--- config.mk ---
export PLATFORM = ihp-sg13g2
export DESIGN_NAME = seq_hit_counter
export DESIGN_NICKNAME = d
export VERILOG_FILES = /design/src/rtl/seq_hit_counter_pkg.sv /design/src/rtl/seq_hit_counter_seg7_decode.sv /design/src/rtl/seq_hit_counter.sv
export SDC_FILE = /design/constraint.sdc
export NUM_CORES = 1
export LEC_CHECK = 0
export ABC_AREA = 1
export BUFFER_PORTS_ARGS = -buffer_cell sg13g2_buf_2
export CAP_MARGIN = 10
export CORE_ASPECT_RATIO = 0.9
export CORE_MARGIN = 24
export CORE_UTILIZATION = 58
export CTS_BUF_LIST = sg13g2_buf_4
export CTS_CLUSTER_DIAMETER = 30
export DETAILED_ROUTE_END_ITERATION = 6
export GPL_ROUTABILITY_DRIVEN = 0
export HOLD_SLACK_MARGIN = 0.08
export PLACE_DENSITY_LB_ADDON = 0.25
export SYNTH_ARGS = -nofsm -noshare
export SYNTH_HDL_FRONTEND = slang
export SYNTH_SLANG_ARGS = --single-unit
export TNS_END_PERCENT = 20
--- constraint.sdc ---
create_clock -name c -period 1.3 [get_ports c]
set_input_delay 0 -clock c [delete_from_list [all_inputs] [get_ports c]]
set_output_delay 0 -clock c [all_outputs]
set_load 0.01 [all_outputs]
--- src/rtl/seq_hit_counter_pkg.sv ---
// Shared encodings for the hit counter: FSM states, display constants, BCD limit.
package seq_pkg;
    typedef enum logic [1:0] {
        ST_RUN  = 2'b00,
        ST_HOLD = 2'b01,
        ST_OVF  = 2'b10
    } state_t;

    localparam logic [6:0] SEG_OFF  = 7'b1111111;
    localparam logic [6:0] SEG_ZERO = 7'b1000000;
    localparam logic [3:0] BCD_MAX  = 4'd9;
    localparam logic [1:0] AN_UNITS = 2'b10;
    localparam logic [1:0] AN_TENS  = 2'b01;
endpackage

--- src/rtl/seq_hit_counter_seg7_decode.sv ---
// BCD digit to active-low common-anode segments {g,f,e,d,c,b,a}; codes 10-15 blank.
module seg7_decode
    import seq_pkg::*;
(
    input  logic [3:0] i_bcd,
    output logic [6:0] o_seg
);
    always_comb begin
        o_seg = SEG_OFF;
        case (i_bcd)
            4'd0:    o_seg = 7'b1000000;
            4'd1:    o_seg = 7'b1111001;
            4'd2:    o_seg = 7'b0100100;
            4'd3:    o_seg = 7'b0110000;
            4'd4:    o_seg = 7'b0011001;
            4'd5:    o_seg = 7'b0010010;
            4'd6:    o_seg = 7'b0000010;
            4'd7:    o_seg = 7'b1111000;
            4'd8:    o_seg = 7'b0000000;
            4'd9:    o_seg = 7'b0010000;
            default: o_seg = SEG_OFF;
        endcase
    end
endmodule

--- src/rtl/seq_hit_counter.sv ---
// Counts rising edges of the detector hit in 2-digit BCD with sticky overflow,
// clear/hold control, and drives a scanned 2-digit active-low 7-segment display.
module seq_hit_counter
    import seq_pkg::*;
#(
    parameter int SCAN_DIV = 16
) (
    input  logic       c,
    input  logic       res,
    input  logic       hit,
    input  logic       clr,
    input  logic       hold,
    output logic [3:0] ones,
    output logic [3:0] tens,
    output logic       ovf,
    output logic [6:0] seg,
    output logic [1:0] an,
    output logic [1:0] st
);
    localparam int              SW        = $clog2(SCAN_DIV);
    localparam logic [SW-1:0]   SCAN_LAST = SW'(SCAN_DIV - 1);

    state_t        r_st;
    logic [3:0]    r_ones;
    logic [3:0]    r_tens;
    logic          r_ovf;
    logic          r_hit_q;
    logic [SW-1:0] r_scan;
    logic [1:0]    r_an;
    logic [6:0]    r_seg;

    state_t        w_st_nxt;
    logic [3:0]    w_ones_nxt;
    logic [3:0]    w_tens_nxt;
    logic          w_ovf_nxt;
    logic          w_rise;
    logic          w_scan_term;
    logic [1:0]    w_an_nxt;
    logic [3:0]    w_digit;
    logic [6:0]    w_seg;

    assign w_rise = hit & ~r_hit_q;

    always_comb begin
        w_st_nxt   = r_st;
        w_ones_nxt = r_ones;
        w_tens_nxt = r_tens;
        w_ovf_nxt  = r_ovf;
        if (clr) begin
            w_st_nxt   = ST_RUN;
            w_ones_nxt = 4'd0;
            w_tens_nxt = 4'd0;
            w_ovf_nxt  = 1'b0;
        end else begin
            case (r_st)
                ST_RUN: begin
                    if (hold) begin
                        w_st_nxt = ST_HOLD;
                    end else if (w_rise) begin
                        if (r_ones == BCD_MAX && r_tens == BCD_MAX) begin
                            w_ovf_nxt = 1'b1;
                            w_st_nxt  = ST_OVF;
                        end else if (r_ones == BCD_MAX) begin
                            w_ones_nxt = 4'd0;
                            w_tens_nxt = r_tens + 4'd1;
                        end else begin
                            w_ones_nxt = r_ones + 4'd1;
                        end
                    end
                end
                ST_HOLD: if (!hold) w_st_nxt = ST_RUN;
                ST_OVF:  w_st_nxt = ST_OVF;
                default: w_st_nxt = ST_RUN;
            endcase
        end
    end

    // Segments decode the post-edge digit so they never lag the count or the anode.
    assign w_scan_term = (r_scan == SCAN_LAST);
    assign w_an_nxt    = w_scan_term ? ~r_an : r_an;
    assign w_digit     = (w_an_nxt == AN_UNITS) ? w_ones_nxt : w_tens_nxt;

    seg7_decode u_dec (
        .i_bcd (w_digit),
        .o_seg (w_seg)
    );

    always_ff @(posedge c) begin
        if (!res) begin
            r_st    <= ST_RUN;
            r_ones  <= 4'd0;
            r_tens  <= 4'd0;
            r_ovf   <= 1'b0;
            r_hit_q <= 1'b0;
            r_scan  <= '0;
            r_an    <= AN_UNITS;
            r_seg   <= SEG_ZERO;
        end else begin
            r_st    <= w_st_nxt;
            r_ones  <= w_ones_nxt;
            r_tens  <= w_tens_nxt;
            r_ovf   <= w_ovf_nxt;
            r_hit_q <= hit;
            r_scan  <= w_scan_term ? '0 : r_scan + SW'(1);
            r_an    <= w_an_nxt;
            r_seg   <= w_seg;
        end
    end

    assign ones = r_ones;
    assign tens = r_tens;
    assign ovf  = r_ovf;
    assign seg  = r_seg;
    assign an   = r_an;
    assign st   = r_st;
endmodule

# --- After elaboration in Yosys (flattened, before gate mapping) ---
# Memories as Yosys holds them, arrays and structs flattened. A register that Yosys moved wholly into a read port is not among the register bits.
# Cells that the tools add are included.
totals:
  regBits: 18
  rom_bits: 112
  in_bits: 5
  output_inout_bits: 20
  word_cells: 51
  n_memories: 1
mem_list:
  columns: ["name", "words", "word_bits", "rd", "rd_clocked_by_memory_dff", "wr", "line", "text"]
  rows:
  - ["(no name shown)", 16, 7, 1, 1, 0, "seq_hit_counter_seg7_decode.sv:10", "case (i_bcd)"]
op_classes:
  n_addsub: 3
  n_eq_ne: 9
  mux: 19
  bitwise: 5
  reduce_logical: 7
op_table:
  columns: ["cell", "count"]
  rows:
  - ["$mux 4", 13]
  - ["$add 4x1->4 const B", 3]
  - ["$eq 4x4->1 const B", 3]
  - ["$mux 2", 5]
  - ["$ne 3x3->1 const B", 2]
  - ["$pmux 2 s3", 1]
  - ["$eq 2x2->1 const B", 2]
  - ["$reduce_and 4->1", 1]
  - ["$reduce_or 2->1", 2]
  - ["$not 1->1", 3]
  - ["$reduce_and 3->1", 1]
  - ["$eq 2x1->1 const B", 1]
  - ["$logic_not 2->1", 1]
  - ["$ne 2x2->1 const B", 1]
  - ["$not 2->2", 1]
  - ["$and 1x1->1", 1]
  - ["$logic_and 1x1->1", 1]
  - ["$logic_not 1->1", 1]

# --- Logic depth before layout (Yosys ltp) ---
# Gate-level depths: netlist of run 1.
logic_depth:
  word_depth: 8
  ltp_mapped: 14
  depth_no_buf: 14

# --- Modules after synthesis ---
# Synthesis of run 1 repeated with hierarchy kept, for this count alone.
hier_totals:
  cells_unflattened: 167
  hier_area_um2: 2389.5
modules_own_cells:
  columns: ["module", "instances", "cells_per_inst", "area_each_um2", "seq_area_each_um2"]
  rows:
  - ["seq_hit_counter", 1, 143, 2195.4, 1224.7]
  - ["seg7_decode", 1, 24, 194.1, 0.0]

# --- Least setup slack after synthesis of run 1 ---
# Ideal clock, no wire load.
synth_timing:
  path_kind: "reg-to-reg"
  startpoint: "register r_st[1] (netlist: st[1])"
  endpoint: "register r_seg[3] (netlist: seg[3])"
  setup_time_ps: 118
  t_arrival_ps: 1054
  required_ps: 1182
  path_slack_ps: 127
  path_stages_with_launch: 12
  path_buffers: 0
  period_less_slack_ps: 1173
  cell_sequence: "dfrbpq_1 nor2_1 nand2_1 nor2_2 nand3_1 xnor2_1 nand2_2 nor2b_2 nand2_2 nand2_1 nand3_1 nand2_1"
synth_via:
  elab_chain_len: 4
  elab_cells_between_ends: 6
  cone_classes: "mux: 5; reduce/logical: 1"
synth_rtl:
  columns: ["element", "line", "text"]
  rows:
  - ["start, declared", "seq_hit_counter.sv:23", "state_t r_st;"]
  - ["start signal, assigned", "seq_hit_counter.sv:99", "r_st <= w_st_nxt;"]
  - ["$logic_not 2->1 (*)", "seq_hit_counter.sv:55", "case (r_st)"]
  - ["$mux 4", "seq_hit_counter.sv:55", null]
  - ["$mux 4", "seq_hit_counter.sv:49", "if (clr) begin"]
  - ["$mux 4 (*)", "seq_hit_counter.sv:81", "assign w_digit = (w_an_nxt == AN_UNITS) ? w_ones_nxt : w_tens_nxt;"]
  - ["end, declared", "seq_hit_counter.sv:30", "logic [6:0] r_seg;"]
# Every way passes the cells marked *; elsewhere a longest branch is shown, timed or not.
# A chain may end at the register's enable or synchronous reset.

# --- Worst setup path after layout of run 1 ---
layout_timing:
  startpoint: "register r_scan[1]"
  endpoint: "register r_seg[5] (netlist: seg[5])"
layout_via:
  elab_chain_len: 4
layout_rtl:
  columns: ["element", "line", "text"]
  rows:
  - ["start, declared", "seq_hit_counter.sv:28", "logic [SW-1:0] r_scan;"]
  - ["start signal, assigned", "seq_hit_counter.sv:104", "r_scan <= w_scan_term ? '0 : r_scan + SW'(1);"]
  - ["$eq 4x4->1", "seq_hit_counter.sv:79", "assign w_scan_term = (r_scan == SCAN_LAST);"]
  - ["$mux 2", "seq_hit_counter.sv:80", "assign w_an_nxt = w_scan_term ? ~r_an : r_an;"]
  - ["$eq 2x2->1", "seq_hit_counter.sv:81", null]
  - ["$mux 4", "seq_hit_counter.sv:81", null]
# No other way between the ends.

==> impl_metrics.json, run 1 <==
{
  "reg2reg_depth": 13,
  "initial_core_util_pct": 61.5,
  "grt_pass1_wl_um": 8120,
  "drv_fanout": 0,
  "drt_first_pass_iters": 5,
  "cts_buffer_depth": 2,
  "setup_viol": 6,
  "syn-cell-area_um2": 2640,
  "dieArea_um2": 13300,
  "numPlacedInstances": 266,
  "max_freq_mhz": 742,
  "max_cap_violations": 0,
  "grt_remaining_overflow": 0,
  "clock_sinks": 25,
  "drtIter0Drc": 87,
  "cts_tree": "built",
  "power_leakage_nw": 68.3,
  "route.detailed.drc": 0,
  "placed_area_um2": 3180,
  "final_common_cell": "nand2_1",
  "num-nets-final": 294,
  "syn_area_per_cell_um2": 13.3,
  "cts-htree-levels": 2,
  "min_period_over_period_pct": 104,
  "clkTransAtPathRegs_ns": 0.05,
  "rows": 16,
  "synthCells": 198,
  "drt-total-wl_um": 5120,
  "r2r_end": "seg[5]",
  "drive_above_1_share_pct": 24.5,
  "n_antenna_cell": 0,
  "endpoint_kind": "flop",
  "worst_ep_required_time_ns": 1.37,
  "ys.warnings.count": 1,
  "drv_slew": 0,
  "finalNonFillerCells": 290,
  "fin_crit_ns": 1.35,
  "grt_max_degree": 9,
  "insertion_delay_ns": 0.19,
  "start_kind": "flop",
  "tap_cells": 0,
  "vias_per_cell": 4.99,
  "yosysSeqAreaShare_pct": 46.4,
  "vdd_drop_max_uv": 8350,
  "worst-path-max-fanout": 8,
  "cts_root_buffer": "buf_4",
  "worstMarginPinSlew_ns": 0.177,
  "power_density_nw_per_um2": 414,
  "rrSetupSlack_ns": -0.05,
  "detailroute.via_count": 1447,
  "grt_usage_pct": 5.37,
  "min_from": "hold",
  "synth_top_cells_by_area": "dfrbpq_1 (46%), nand2_1 (14%), nor2_1 (8.2%)",
  "cts_made_buffers": 5,
  "rsz0062_at_grt": "true",
  "status": "finished with violations",
  "antenna_found_initial": 0,
  "rr_startpoint": "r_scan[1]",
  "violations": "setup timing",
  "whs_endpoint": "st[1]",
  "portBuffers": 24,
  "synth_seq_cells": 25,
  "synth_cell_types": 19,
  "mostFrequentLayoutCells": "nand2_1 (47), buf_2 (28), buf_1 (26), nor2_1 (25), tiehi (25)",
  "die_w_um": 119,
  "design_area_um2": 3500,
  "area_growth_pct": 32.5,
  "setup_ws_ns": -0.0473,
  "ant_nets": 0,
  "dp_worst_setup_slack_ns": -0.0217,
  "dp_hpwl_um": 3730,
  "path_class": "flop to flop",
  "worst_hold_slack_ns": 0.137,
  "core_area_um2": 4300,
  "synth_top_area_share_pct": 46.4,
  "io-pin-count": 25,
  "dieHeight_um": 112,
  "slew_headroom_pct": 93.0,
  "arrival_ns": 1.41,
  "hold_viol_final": 0,
  "wire_per_inst_um": 17.6,
  "hold_path_class": "input pin to flop",
  "min_delay_path_depth": 4,
  "worst_clock_skew_ns": 0.00480,
  "yosysTopAreaCell": "dfrbpq_1",
  "grt_pass1_vias": 1429
}
==> per-layer routing <==
| metal | vias to the layer above | wire [um] | global-route usage [%] |
|---|---|---|---|
| Metal5 | - | 0 | 0 |
| Metal4 | 0 | 177 | 0 |
| Metal3 | 35 | 2260 | 8.87 |
| Metal2 | 618 | 2680 | 13.1 |
| Metal1 | 794 | - | - |
==> Yosys cell counts, drive strengths merged <==
library cell	count
nor2b	6
tiehi	1
inv	19
nand2	67
nand3	17
nor2	36
nand2b	4
buf	1
a21oi	10
xnor2	2
dfrbpq	25
nand4	3
o21ai	2
and2	1
nor3	4
==> sequential cells by signal, summed over array words and instances, names as in the netlist <==
register	flops
r_hit_q	1
ones	4
seg	7
tens	4
st	2
an	2
r_scan	4
ovf	1
==> final cells by class <==
cell class | count | area, um2
flip-flops and latches | 25 | 1230
fillers | 194 | 797
clock buffers | 5 | 72.6
tie cells | 25 | 181
multi-input cells | 152 | 1340
inverters | 19 | 103
repair buffers | 61 | 555
clock inverters | 3 | 16.3
==> worst max-delay path by stage <==
stage	startpoint	end	slack [ns]
floorplan	st[1]	seg[3]	0.13
global placement	tens[0]	seg[3]	-0.002
detailed placement	r_scan[0]	seg[0]	-0.02
CTS	ones[0]	seg[3]	-0.0001
global route	ones[1]	seg[0]	-0.16
finish	r_scan[1]	seg[5]	-0.05
==> worst max-delay path: stages (launching register included) <==
cell      delay, ns
dfrbpq_2       0.20
nand2_2        0.06
nor2b_2        0.07
buf_2          0.10
nand3_1        0.09
nand2_2        0.06
nand2_2        0.12
buf_2          0.11
nand4_1        0.04
nand2_1        0.10
buf_2          0.10
nand2_1        0.04
nand2_1        0.07
a21oi_2        0.06
==> report_power, final <==
part	total, W	internal (W)	switching [W]
clock network	0.000310	0.000149	0.000161
logic	0.0000879	0.0000353	0.0000525
registers	0.00105	0.00105	0.00000448
==> per-stage QoR <==
| step | total power, W | utilization, % | TNS, ns |
|---|---|---|---|
| after floorplan | 0.00111 | - | 0 |
| after global placement | 0.00113 | 74.0 | -0.00210 |
| after detailed placement | 0.00113 | 74.0 | -0.0358 |
| after CTS | 0.00145 | 79.4 | -0.000121 |
| after global routing | 0.00149 | 81.5 | -0.933 |
| final | 0.00145 | 81.5 | -0.175 |
==> kinds of logic (layout without fill, tap and decap cells) <==
group	Yosys count	count (layout)	share of synthesized area [%]
AO/OA/AOI/OAI	12	12	4.12
XOR/XNOR	2	2	1.10
buffers and inverters	20	88	4.19
flip-flops	25	25	46.4
other	1	25	0.275
AND/OR/NAND/NOR	138	138	44.0
==> timing repair <==
action,4_1_cts,5_1_grt
hold endpoints to repair,9,0
hold buffers,7,0
setup buffers,2,7
endpoints found under the setup margin,4,7
gates resized for setup,5,14
pin swaps,4,6
(Power assumes the default switching activity.)
==> run 2, diff against run 1 <==
--- a/config.mk
+++ b/config.mk
@@ -5,7 +5,6 @@
 export SDC_FILE = /design/constraint.sdc
 export NUM_CORES = 1
 export LEC_CHECK = 0
-export ABC_AREA = 1
 export BUFFER_PORTS_ARGS = -buffer_cell sg13g2_buf_2
 export CAP_MARGIN = 10
 export CORE_ASPECT_RATIO = 0.9
==> impl_metrics.json, run 2 <==
{
  "status": "finished with violations",
  "violations": "setup timing",
  "cp.depth": 7,
  "power_density_nw_per_um2": 388,
  "cts_tree": "built",
  "rows": 16,
  "numPlacedInstances": 273,
  "netlist_top_cells_count": "dfrbpq_1 (25), a21oi_1 (15), nor2_1 (15), nand2_1 (11)",
  "cts_made_buffers": 5,
  "final_common_cell": "buf_1",
  "largest_reg_flops": 7,
  "rsz0062_at_grt": "true",
  "reg2reg_depth": 7,
  "ant_nets": 0,
  "syn-cell-area_um2": 2730,
  "hold_path_class": "input pin to flop",
  "arrival_ns": 1.58,
  "clock_sinks": 25,
  "cts_root_buffer": "buf_4",
  "cts-htree-levels": 2,
  "ys.warnings.count": 1,
  "endpoint_kind": "flop",
  "power_leakage_nw": 63.1,
  "worstMarginPinSlew_ns": 0.257,
  "path_cells": "nand4_1 -> mux2_2 -> a21o_1 -> a21o_1 -> nor2_2 -> o21ai_1 -> a221oi_1",
  "antenna_found_initial": 0,
  "vdd_drop_max_uv": 4000,
  "vias_per_cell": 6.13,
  "drive_above_1_share_pct": 21.6,
  "synth_cell_types": 34,
  "grt_pass1_wl_um": 10000,
  "min_period_over_period_pct": 117,
  "drv_fanout": 0,
  "grt_max_degree": 9,
  "route.detailed.drc": 0,
  "dp_hpwl_um": 4610,
  "detailroute.via_count": 1815,
  "drv_slew": 0,
  "synth_top_area_share_pct": 44.9,
  "portBuffers": 24,
  "drt_first_pass_iters": 4,
  "finalNonFillerCells": 296,
  "area_growth_pct": 40.7,
  "fin_crit_ns": 1.53,
  "worst-path-max-fanout": 5,
  "synthFlopType": "dfrbpq_1",
  "n_antenna_cell": 0,
  "hold_viol_final": 0,
  "max_stage_delay_ns": 0.25,
  "dieArea_um2": 13600,
  "critPathSlowestCell": "mux2_2",
  "path_class": "flop to flop",
  "grt_usage_pct": 6.57,
  "max_freq_mhz": 655,
  "cts_buffer_depth": 2,
  "yosysTopAreaCell": "dfrbpq_1",
  "path_buf_inv": 0,
  "syn_area_per_cell_um2": 15.8,
  "io-pin-count": 25,
  "slew_headroom_pct": 89.7,
  "synthCells": 172,
  "wire_per_inst_um": 23.2,
  "total_power_w": 0.00149,
  "insertion_delay_ns": 0.20,
  "initial_core_util_pct": 62.6,
  "core_area_um2": 4350,
  "cp_common_cell": "a21o_1",
  "max_cap_violations": 0,
  "setup_ws_ns": -0.227,
  "start_kind": "flop",
  "grt_remaining_overflow": 0,
  "grt_pass1_vias": 1686,
  "synth_seq_cells": 25,
  "worst_ep_required_time_ns": 1.35,
  "worst_clock_skew_ns": 0.00624,
  "min_delay_path_depth": 6,
  "synth_most_common_cell": "dfrbpq_1",
  "num-nets-final": 300,
  "mostFrequentLayoutCells": "buf_1 (61), buf_2 (30), tiehi (25), dfrbpq_1 (22), nor2_1 (15)",
  "tns_ns": -1.33,
  "drt-total-wl_um": 6870,
  "drtIter0Drc": 197,
  "cp_top_family": "compound AO/OA/AOI/OAI gates",
  "fillers": 131,
  "tap_cells": 0,
  "setup_viol": 7,
  "dieHeight_um": 113,
  "die_w_um": 120,
  "synth_top_cells_by_area": "dfrbpq_1 (45%), a21oi_1 (5.0%), nor2_1 (4.0%)",
  "yosysSeqAreaShare_pct": 44.9,
  "clkTransAtPathRegs_ns": 0.05
}
## run 2: worst paths after layout
path,start,end,slack (ns)
worst min register to register,ovf,ovf,0.30
worst max-delay path,r_scan[3],seg[0],-0.23
worst max register to register,r_scan[3],seg[0],-0.23
worst min-delay path,hit,st[1],0.16
## run 2: layer usage
layer | GRT usage [%] | vias to the layer above | wire [um] | share of wire, %
Metal1 | - | 859 | - | -
Metal2 | 17.2 | 804 | 3170 | 46
Metal3 | 9.55 | 152 | 2730 | 40
Metal4 | 0.457 | 0 | 968 | 14
Metal5 | 0 | - | 0 | 0
## run 2: layout make-up
cell class,count,area [um2],area share (%)
tie,25,181,4.73
timing repair buffer,97,816,21.3
multi-input combinational,135,1480,38.7
clock inverter,3,16.3,0.426
clock buffer,5,72.6,1.89
inverter,6,34.5,0.899
sequential,25,1230,32.1
## run 2: report_power, final
part	internal, W	switching, W
combinational	0.0000433	0.0000623
clock	0.000149	0.000178
sequential	0.00105	0.00000611
## run 2: per-stage QoR
| step | utilization (%) | worst slack (ns) | area (um2) | hold slack [ns] |
|---|---|---|---|---|
| floorplan | - | -0.0954 | 2930 | 0.0643 |
| global placement | 81.0 | -0.0976 | 3530 | 0.155 |
| detailed placement | 81.0 | -0.155 | 3530 | 0.159 |
| CTS | 85.9 | -0.141 | 3740 | 0.148 |
| global route | 88.0 | -0.343 | 3830 | 0.182 |
| finish | 88.0 | -0.227 | 3830 | 0.163 |
## run 2: repair_timing
| item | 4_1_cts | 5_1_grt |
|---|---|---|
| gates resized for setup | 10 | 7 |
| hold buffers | 3 | 0 |
| endpoints found under the setup margin | 7 | 7 |
| pin swaps | 13 | 10 |
| hold endpoints to repair | 6 | 0 |
| setup buffers | 5 | 7 |
## run 2: worst min-delay path, cell delays in order
cell and delay (ns):
buf_2 0.06, nand2b_2 0.04, buf_4 0.10, nor2_1 0.03, a21oi_1 0.06, nor3_1 0.03
## run 2: cell families after synthesis
family                 share of synthesized area (%)
buffers and inverters                           3.13
AND/OR/NAND/NOR                                 28.7
flip-flops                                      44.9
XOR/XNOR                                        3.73
other                                          0.266
AO/OA/AOI/OAI                                   15.1
multiplexers                                    4.13
